**src/rtl/pin_debounce.sv**
```systemverilog
// -----------------------------------------------------------------------------
// pin_debounce
//
// Input conditioner for the J1 header pins. Every bit of the raw pin bus is
// brought into the CLK domain through a SYNC_STAGES-deep flop chain and then
// filtered by its own stability counter. O only changes after the synchronized
// level has disagreed with it for DEBOUNCE_CYCLES consecutive counted edges.
// Any return to the current O value clears the partial count. The per-bit
// RISE/FALL strobes and the bus-level CHANGED strobe are registered, so they
// line up with the cycle in which O shows its new value.
//
// Ports:
//   CLK      in   1      single clock; all state updates on its rising edge
//   RESETN   in   1      asynchronous active-low reset (release synchronous)
//   CE       in   1      count enable; low holds counters and O, and blanks
//                        the strobes, while the synchronizer keeps shifting
//   I        in   WIDTH  raw asynchronous pin inputs
//   O        out  WIDTH  debounced stable value
//   RISE     out  WIDTH  one-cycle pulse per bit when O[n] goes 0->1
//   FALL     out  WIDTH  one-cycle pulse per bit when O[n] goes 1->0
//   CHANGED  out  1      one-cycle pulse when any bit of O flips
// -----------------------------------------------------------------------------
module pin_debounce #(
  parameter int              WIDTH           = 8,
  parameter int              SYNC_STAGES     = 2,
  parameter int              DEBOUNCE_CYCLES = 16,
  parameter logic [WIDTH-1:0] RESET_VALUE    = '0
) (
  input  logic             CLK,
  input  logic             RESETN,
  input  logic             CE,
  input  logic [WIDTH-1:0] I,
  output logic [WIDTH-1:0] O,
  output logic [WIDTH-1:0] RISE,
  output logic [WIDTH-1:0] FALL,
  output logic             CHANGED
);

  // Counter width is max(1, clog2(DEBOUNCE_CYCLES)); terminal count is
  // DEBOUNCE_CYCLES-1, so the counter never needs to represent D itself.
  localparam int              CNT_W  = (DEBOUNCE_CYCLES > 2) ? $clog2(DEBOUNCE_CYCLES) : 1;
  localparam logic [CNT_W-1:0] CNT_TC = CNT_W'(DEBOUNCE_CYCLES - 1);

  // Elaboration-time guards on the legal parameter ranges.
  if (SYNC_STAGES < 2 || SYNC_STAGES > 4) begin : g_bad_sync
    $error("pin_debounce: SYNC_STAGES must be in 2..4");
  end
  if (DEBOUNCE_CYCLES < 1) begin : g_bad_deb
    $error("pin_debounce: DEBOUNCE_CYCLES must be >= 1");
  end

  logic [WIDTH-1:0] sync_q [SYNC_STAGES];
  logic [WIDTH-1:0] s;

  logic [WIDTH-1:0] o_q, o_d;
  logic [WIDTH-1:0] rise_q, rise_d;
  logic [WIDTH-1:0] fall_q, fall_d;
  logic             changed_q, changed_d;

  // ---------------------------------------------------------------------------
  // Synchronizer: plain shift chain, nothing between stages so every stage
  // gets a full cycle to resolve metastability.
  // ---------------------------------------------------------------------------
  always_ff @(posedge CLK or negedge RESETN) begin
    if (!RESETN) begin
      for (int i = 0; i < SYNC_STAGES; i++) begin
        sync_q[i] <= RESET_VALUE;
      end
    end else begin
      sync_q[0] <= I;
      for (int i = 1; i < SYNC_STAGES; i++) begin
        sync_q[i] <= sync_q[i-1];
      end
    end
  end

  assign s = sync_q[SYNC_STAGES-1];

  // ---------------------------------------------------------------------------
  // Per-bit stability counters. Each bit is fully independent.
  // ---------------------------------------------------------------------------
  for (genvar n = 0; n < WIDTH; n++) begin : g_bit
    logic [CNT_W-1:0] cnt_q, cnt_d;

    always_comb begin
      cnt_d     = cnt_q;
      o_d[n]    = o_q[n];
      rise_d[n] = 1'b0;
      fall_d[n] = 1'b0;
      if (CE) begin
        if (s[n] == o_q[n]) begin
          // Level agrees with O: any partial count is a glitch, drop it.
          cnt_d = '0;
        end else if (cnt_q == CNT_TC) begin
          o_d[n]    = s[n];
          cnt_d     = '0;
          rise_d[n] = s[n];
          fall_d[n] = ~s[n];
        end else begin
          cnt_d = cnt_q + CNT_W'(1);
        end
      end
    end

    always_ff @(posedge CLK or negedge RESETN) begin
      if (!RESETN) begin
        cnt_q <= '0;
      end else begin
        cnt_q <= cnt_d;
      end
    end
  end

  assign changed_d = |(rise_d | fall_d);

  // ---------------------------------------------------------------------------
  // Output registers: O and the strobes update on the same edge, so a strobe
  // is visible exactly in the first cycle that O carries its new value.
  // ---------------------------------------------------------------------------
  always_ff @(posedge CLK or negedge RESETN) begin
    if (!RESETN) begin
      o_q       <= RESET_VALUE;
      rise_q    <= '0;
      fall_q    <= '0;
      changed_q <= 1'b0;
    end else begin
      o_q       <= o_d;
      rise_q    <= rise_d;
      fall_q    <= fall_d;
      changed_q <= changed_d;
    end
  end

  assign O       = o_q;
  assign RISE    = rise_q;
  assign FALL    = fall_q;
  assign CHANGED = changed_q;

endmodule

```
**config.mk**
```make
export PLATFORM = asap7
export DESIGN_NAME = pin_debounce
export DESIGN_NICKNAME = d
export VERILOG_FILES = /design/src/rtl/pin_debounce.sv
export SDC_FILE = /design/constraint.sdc
export NUM_CORES = 1
export LEC_CHECK = 0
export BUFFER_PORTS_ARGS = -buffer_cell BUFx2_ASAP7_75t_R
export CAP_MARGIN = 5
export CORE_MARGIN = 1
export CORE_UTILIZATION = 25
export CORNER = BC
export DETAILED_ROUTE_END_ITERATION = 8
export PLACE_DENSITY = 0.52
export SYNTH_ARGS = -nofsm -noshare
export SYNTH_HDL_FRONTEND = slang
export SYNTH_SLANG_ARGS = --single-unit
```
**constraint.sdc**
```tcl
# times in ps, capacitances in fF
create_clock -name CLK -period 170 [get_ports CLK]
set_clock_uncertainty 5 [all_clocks]
set_input_delay 0 -clock CLK [delete_from_list [all_inputs] [get_ports CLK]]
set_output_delay 0 -clock CLK [all_outputs]
set_load 0.5 [all_outputs]
```
# == Word level (Yosys, flattened, before mapping) ==
# Cells that the tools add are included.
# Widths: inputs -> output; s select.
# word_totals
regBits,73
output_inout_bits,25
wordCells,135
# classes
bitwise,17
reduce_logical,9
n_eq_ne,16
muxes,64
addsub,8
# ops
operator,count
$mux 4,16
$mux 1,48
$add 4x1->4 const B,8
$eq 4x4->1 const B,8
$reduce_and 3->1,8
$not 1->1,16
$eq 1x1->1,8
$or 8x8->8,1
$reduce_or 8->1,1

# == Logic depth before layout (Yosys ltp) ==
# Gate-level depths: netlist of run 1.
# logic_depth
word_depth,6
mapped_depth,5

# == Least setup slack after synthesis of run 1 ==
# No wires, ideal clock.
# synth_timing
path_type,reg-to-reg
from,register g_bit[4].cnt_q[1]
to,"register changed_q, in the netlist CHANGED"
path_stages_with_launch,5
setup_slack_ps,17.8
setup_time_ps,14.7
required_ps,150.3
t_arrival_ps,132.5
path_cell_list,DFFASRHQNx1 OR4x2 NOR2x2 AO32x1 OR4x1
# synth_between
elab_chain_cells,6
word_cells_on_any_way,9
cone_classes,eq/ne (1); mux (6); bitwise (1); reduce/logical (1)
# synth_rtl
element,line,source
start: declaration,83,"logic [CNT_W-1:0] cnt_q, cnt_d;"
start signal: assignment,109,cnt_q <= cnt_d;
$eq 4x4->1 *,94,end else if (cnt_q == CNT_TC) begin
$mux 1,94,
$mux 1,91,if (s[n] == o_q[n]) begin
$mux 1,90,if (CE) begin
$or 8x8->8 *,114,assign changed_d = |(rise_d | fall_d);
$reduce_or 8->1 *,114,
via changed_d,58,"logic changed_q, changed_d;"
end signal: assignment,130,changed_q <= changed_d;
end: declaration,58,
# Mark *: on every way through the listed nets, which the timed path passes. The rest lies on a longest branch.
# A chain may end at the register's enable or synchronous reset.

# == Final worst setup path of run 1 ==
# layout_timing
from,register g_bit[2].cnt_q[2]
to,"register changed_q, in the netlist CHANGED"
# layout_between
elab_chain_cells,6
word_cells_on_any_way,9
cone_classes,eq/ne (1); mux (6); bitwise (1); reduce/logical (1)
# layout_rtl
element,line
start: declaration,83
start signal: assignment,109
$eq 4x4->1 *,94
$mux 1,94
$mux 1,91
$mux 1,90
$or 8x8->8 *,114
$reduce_or 8->1 *,114
via changed_d,58
# Marks and branches as above.

==> results.ini, run 1 <==
[status]
status=finished clean

[min_path]
min_delay_path_depth=6
min_from=I[2]
hp-class=input port to register
hold_end=sync_q[10]

[critical_path]
cp_max_fo=5
slowest_delay_ps=56
path_class=register to register
crit_slowest_cell=DFFASRHQNx1
r2r_end=CHANGED
path_delay_family=simple AND/OR/NAND/NOR gates
crit_path_end_kind=register
worstPathArrival_ps=200
path_cells=NOR3x2 -> AND3x2 -> AO32x1 -> OR4x1
reg2regPathDepth=4
rrSetupSlack_ps=9
crit_path_start_kind=register
required_ps=209
cp.buffers_inverters=0
rr_startpoint=g_bit[2].cnt_q[2]

[sta]
drv_slew=0
finalHoldViolations=0
rsz0062_at_grt=no
period_needed_ps=161
relSlewSlack_pct=75.8
tightestPinTransition_ps=77.3
period_share_pct=94.9
final-setup-viol-count=0
setup_tns_ps=0
fmax_mhz=6200

[clock_tree]
clockBufferDepth=2
cts_htree_levels=3
cts_buffers=9
post_cts_resize_count=0
cts.sink_count=73
cts_setup_buffers=0
holdBufCountCts=50
cts_tree=done
cts_root_buf=BUFx4
clk_pin_slew_ps=18
clkLatencyLatePin_ps=48

[routing]
vias_per_cell=5.61
wl_m4_um=62
m2Wirelength_um=335
drt_wl_total_um=882
firstDrtPassIters=3
ant_nets=0
dr_wl_m3_um=457
wl_per_cell_um=1.49
drt-initial-drc-count=117
dr_total_vias=3310
drc=0

[power]
peakVddDrop_mv=5.72
switching_share_pct=33.1
p_int_uw=957
clkPwrFrac_pct=33.9
p_leak_uw=0.0274
combPwrFrac_pct=23.5
p_per_area_mw_per_mm2=22700
p_sw_uw=474
power_frac_seq_pct=42.6

[grt]
grt_max_degree=23
first_global_vias=3181
grt_pass1_wl_um=1460
grt-ovfl-total=0
grt_usage_pct=4.65

[logic_synthesis]
syn_avg_cell_area_um2=0.154
yosysTopAreaCellShare_pct=57.8
synth.area.top_cells=DFFASRHQNx1, INVx1, AND3x1
ys_warn_count=1
syn_inst=310
synth_area_um2=47.9
async_reset_ff_share_pct=100
synth_top_area_cell=DFFASRHQNx1
synth_flop_cell=DFFASRHQNx1
ys_ff_latch=73
synthDistinctLibCells=31
synth-seq-area-share_pct=57.8

[cells_and_area]
final_nets=496
drive_gt1_share_pct=31.4
layout_commonest_cell=BUFx2
mostFrequentLayoutCells=BUFx2, DFFASRHQNx1, TIEHIx1
synthToLayoutAreaGrowth_pct=31.5
num_antenna_cells=0
final_cell_area_um2=62.9

[floorplanning]
die_w_um=15.8
core-area_um2=186
die_h_um=15.8
rows=50
die_area_um2=251
start_util_pct=25.7
ios=36

[placed_design]
dpl.hpwl_um=590
io_buffers=35
placed_area_um2=57.3
place.gp.congestion=0.516

[flow_run]
max_cap_viol_count=0

[area by class of cell]
type                    count  area (um^2)
well taps                 100         2.92
inverters                  66         2.90
clock buffers              13         1.63
clock inverters             3        0.248
repair buffers            100         7.79
multi-input cells         162         16.6
flip-flops and latches     73         27.7
tie cells                  73         3.19
fillers                   889          123
[state kept, by name, indices dropped and copies added (netlist names)]
| signal | count |
|---|---|
| g_bit.cnt_q | 32 |
| FALL | 8 |
| O | 8 |
| RISE | 8 |
| s | 8 |
| sync_q | 8 |
| CHANGED | 1 |
[cell families after synthesis]
group,after synthesis,synth area share (%)
buffers and inverters,74,7.43
and+or+nand+nor,85,17.0
xor gates and xnor gates,8,2.68
other,1,0.0914
AOI/OAI and AO/OA,69,15.0
DFF,73,57.8
[per-layer routing]
layer	track usage [%]	vias to the layer above	part of all wire, %
M7	0	-	0
M2	9.48	1872	38
M5	1.39	0	3.1
M3	9.47	119	52
M1	-	1289	-
M4	2.40	30	7.0
M6	0	0	0
[through the flow]
step	worst slack, ps	instances	utilization, %	power, uW	hold slack, ps
after floorplan	17.8	382	-	857	-21.9
after detailed placement	10.5	523	30.8	931	-3.88
final	8.73	590	33.9	1430	3.70
after CTS	7.80	589	33.8	1440	1.04
after global routing	5.32	590	33.9	1490	0.621
after global placement	12.5	523	30.8	926	-3.97
[cells in the mapped netlist, drive strengths merged, types with 8 or more instances]
cell / n
DFFASRHQN: 73
NAND2: 16
AO21: 24
OA21: 17
OR3: 14
AND3: 30
NOR2: 8
INV: 66
OAI21: 11
BUF: 8
AO32: 8
XOR2: 8
[tightest hold or removal path: cells and delay by family]
family                 cells  cell delay, ps
buffers and inverters      6              70
[power groups by stage]
stage	Combinational, uW	Clock, uW	Sequential, uW
5_1_grt	354	520	616
6_report	336	485	610
3_3_place_gp	304	0	622
4_1_cts	336	498	610
2_1_floorplan	232	0	625
3_5_place_dp	309	0	622
[worst max path at each step]
| stage | startpoint | to | slack, ps | depth (start not counted) |
|---|---|---|---|---|
| 6_report | g_bit[2].cnt_q[2] | CHANGED | 9 | 4 |
| 5_1_grt | g_bit[2].cnt_q[2] | CHANGED | 5 | 4 |
| 4_1_cts | g_bit[2].cnt_q[2] | CHANGED | 8 | 4 |
| 3_5_place_dp | g_bit[2].cnt_q[2] | CHANGED | 10 | 4 |
| 3_3_place_gp | g_bit[2].cnt_q[0] | CHANGED | 13 | 4 |
| 2_1_floorplan | g_bit[4].cnt_q[1] | CHANGED | 18 | 4 |
Note: power is estimated with default switching activity, not from simulation.
==> run 2, diff against run 1 <==
--- a/config.mk
+++ b/config.mk
@@ -7,7 +7,7 @@
 export LEC_CHECK = 0
 export BUFFER_PORTS_ARGS = -buffer_cell BUFx2_ASAP7_75t_R
 export CAP_MARGIN = 5
-export CORE_MARGIN = 1
+export CORE_MARGIN = 0.5
 export CORE_UTILIZATION = 25
 export CORNER = BC
 export DETAILED_ROUTE_END_ITERATION = 8
==> results.ini, run 2 (synthesis results as in run 1) <==
[grt]
first_global_vias=3161  ; -0.63%
grt_pass1_wl_um=1370  ; -6.3%
grt_max_degree=29  ; +26%
grt-ovfl-total=0  ; unchanged
grt_usage_pct=4.78  ; +0.13 points

[placed_design]
io_buffers=35  ; unchanged
place.gp.congestion=0.511  ; -0.83%
dpl.hpwl_um=566  ; -4.2%

[sta]
drv_slew=0  ; unchanged
rsz0062_at_grt=no
final-setup-viol-count=0  ; unchanged
finalHoldViolations=0  ; unchanged
relSlewSlack_pct=80.0  ; +4.1 points
tightestPinTransition_ps=64.0  ; -13.3 ps
period_needed_ps=162  ; +0.506 ps
fmax_mhz=6180  ; -0.31%
setup_tns_ps=0  ; unchanged
period_share_pct=95.2  ; +0.30 points

[critical_path]
crit_slowest_cell=DFFASRHQNx1
crit_path_end_kind=register
slowest_delay_ps=57  ; about the same
required_ps=208  ; about the same
crit_path_start_kind=register
path_class=register to register
cp_max_fo=5  ; unchanged
worstPathArrival_ps=199  ; about the same
rrSetupSlack_ps=8  ; about the same
path_cells=NOR3x2 -> AND3x2 -> AO32x1 -> OR4x1

[power]
p_leak_uw=0.0271  ; -1.2%
clkPwrFrac_pct=33.3  ; -0.6 points
peakVddDrop_mv=4.64  ; -19%
p_int_uw=942  ; -1.5%
combPwrFrac_pct=23.5  ; about the same
p_sw_uw=468  ; -1.2%
power_frac_seq_pct=43.2  ; +0.6 points
power.total_uw=1410  ; -1.4%
switching_share_pct=33.2  ; +0.068 points
p_per_area_mw_per_mm2=22600  ; -0.80%

[clock_tree]
clk_pin_slew_ps=18  ; about the same
clkLatencyLatePin_ps=48  ; about the same
cts_htree_levels=3  ; unchanged
cts_tree=done
post_cts_resize_count=0  ; unchanged
cts.sink_count=73  ; unchanged
cts_root_buf=BUFx4
clockBufferDepth=2  ; unchanged
cts_buffers=9  ; unchanged

[floorplanning]
ios=36  ; unchanged
die_h_um=14.8  ; -6.3%
rows=51  ; +2.0%
start_util_pct=25.2  ; -0.50 points
die_area_um2=220  ; -12%
core-area_um2=190  ; +2.0%
die_w_um=14.8  ; -6.3%

[routing]
wl_per_cell_um=1.37  ; -8.6%
firstDrtPassIters=2  ; -1
ant_nets=0  ; unchanged
drc=0  ; unchanged
vias_per_cell=5.57  ; -0.63%
dr_total_vias=3278  ; -0.97%
drt_wl_total_um=803  ; -9.0%
drt-initial-drc-count=44  ; -62%

[cells_and_area]
drive_gt1_share_pct=30.9  ; -0.56 points
regMostFlops=g_bit.cnt_q
final_nets=492  ; -0.81%
multi_input_area_um2=16.6  ; unchanged
layout_commonest_cell=BUFx2
seqCellArea_um2=27.7  ; unchanged
fillers=922  ; +3.7%
mostFrequentLayoutCells=BUFx2, DFFASRHQNx1, TIEHIx1
largest_reg_flops=32  ; unchanged
synthToLayoutAreaGrowth_pct=30.7
num_antenna_cells=0  ; unchanged

[flow_run]
max_cap_viol_count=0  ; unchanged

[min_path]
hp-class=input port to async pin

[status]
status=finished clean

## run 2: changes by cell type in the layout (fill, tap and decap cells not counted)
cell    delta
BUFx6f     -2
INVx5      +1
BUFx8      +1
INVx4      -1
BUFx12     -1
BUFx2      -4
BUFx3      +2
## run 2: worst paths after layout
kind,cells after the start,to,from
setup reg to reg,4,CHANGED,g_bit[2].cnt_q[1]
min in group CLK,6,sync_q[9],I[1]
hold reg to reg,1,s[1],sync_q[9]
hold / removal,5,RISE[4],RESETN
setup / recovery,4,CHANGED,g_bit[2].cnt_q[1]
max in group asynchronous,6,g_bit[6].cnt_q[2],RESETN
## run 2: through the flow
stage / setup slack, ps / hold slack [ps] / cell area [um^2] / instances / utilization (%)
3_5_place_dp: 12.8 / -3.90 / 57.3 / 525 / 30.2
4_1_cts: 8.46 / 0.607 / 62.5 / 588 / 33.0
6_report: 8.22 / 1.85 / 62.5 / 588 / 33.0
2_1_floorplan: 17.8 / -21.9 / 51.0 / 382 / -
3_3_place_gp: 15.1 / -3.95 / 57.3 / 525 / 30.2
5_1_grt: 4.19 / 0.428 / 62.5 / 588 / 33.0
## run 2: final cells by class
| class | instances | area share [%] |
|---|---|---|
| tie | 73 | 5.10 |
| multi-input combinational | 162 | 26.5 |
| sequential | 73 | 44.2 |
| timing repair buffer | 96 | 11.8 |
| inverter | 66 | 4.64 |
| tap | 102 | 4.76 |
| clock buffer | 13 | 2.52 |
| clock inverter | 3 | 0.420 |
## run 2: layer usage
metal | global-route usage [%] | vias up | routed length (um)
M7 | 0 | - | 0
M6 | 0 | 0 | 0
M5 | 1.93 | 0 | 24
M4 | 1.92 | 31 | 46
M3 | 9.57 | 111 | 416
M2 | 10.0 | 1855 | 317
M1 | - | 1281 | -
## run 2: worst max-delay path, delay by kind of cell (launching register included)
family             cells  cell delay [ps]
and+or+nand+nor        3               69
AOI/OAI and AO/OA      1               24
DFF                    1               57
## run 2: repair_timing
item	in CTS	in global routing
setup buffers	0	0
hold endpoints to repair	107	0
hold buffers	47	0
## run 2: power by group through the flow
stage / logic [uW] / registers, uW / clock network [uW]
floorplan: 232 / 625 / 0
global route: 350 / 615 / 502
finish: 332 / 610 / 469
detailed placement: 309 / 622 / 0
global placement: 305 / 621 / 0
CTS: 332 / 610 / 483
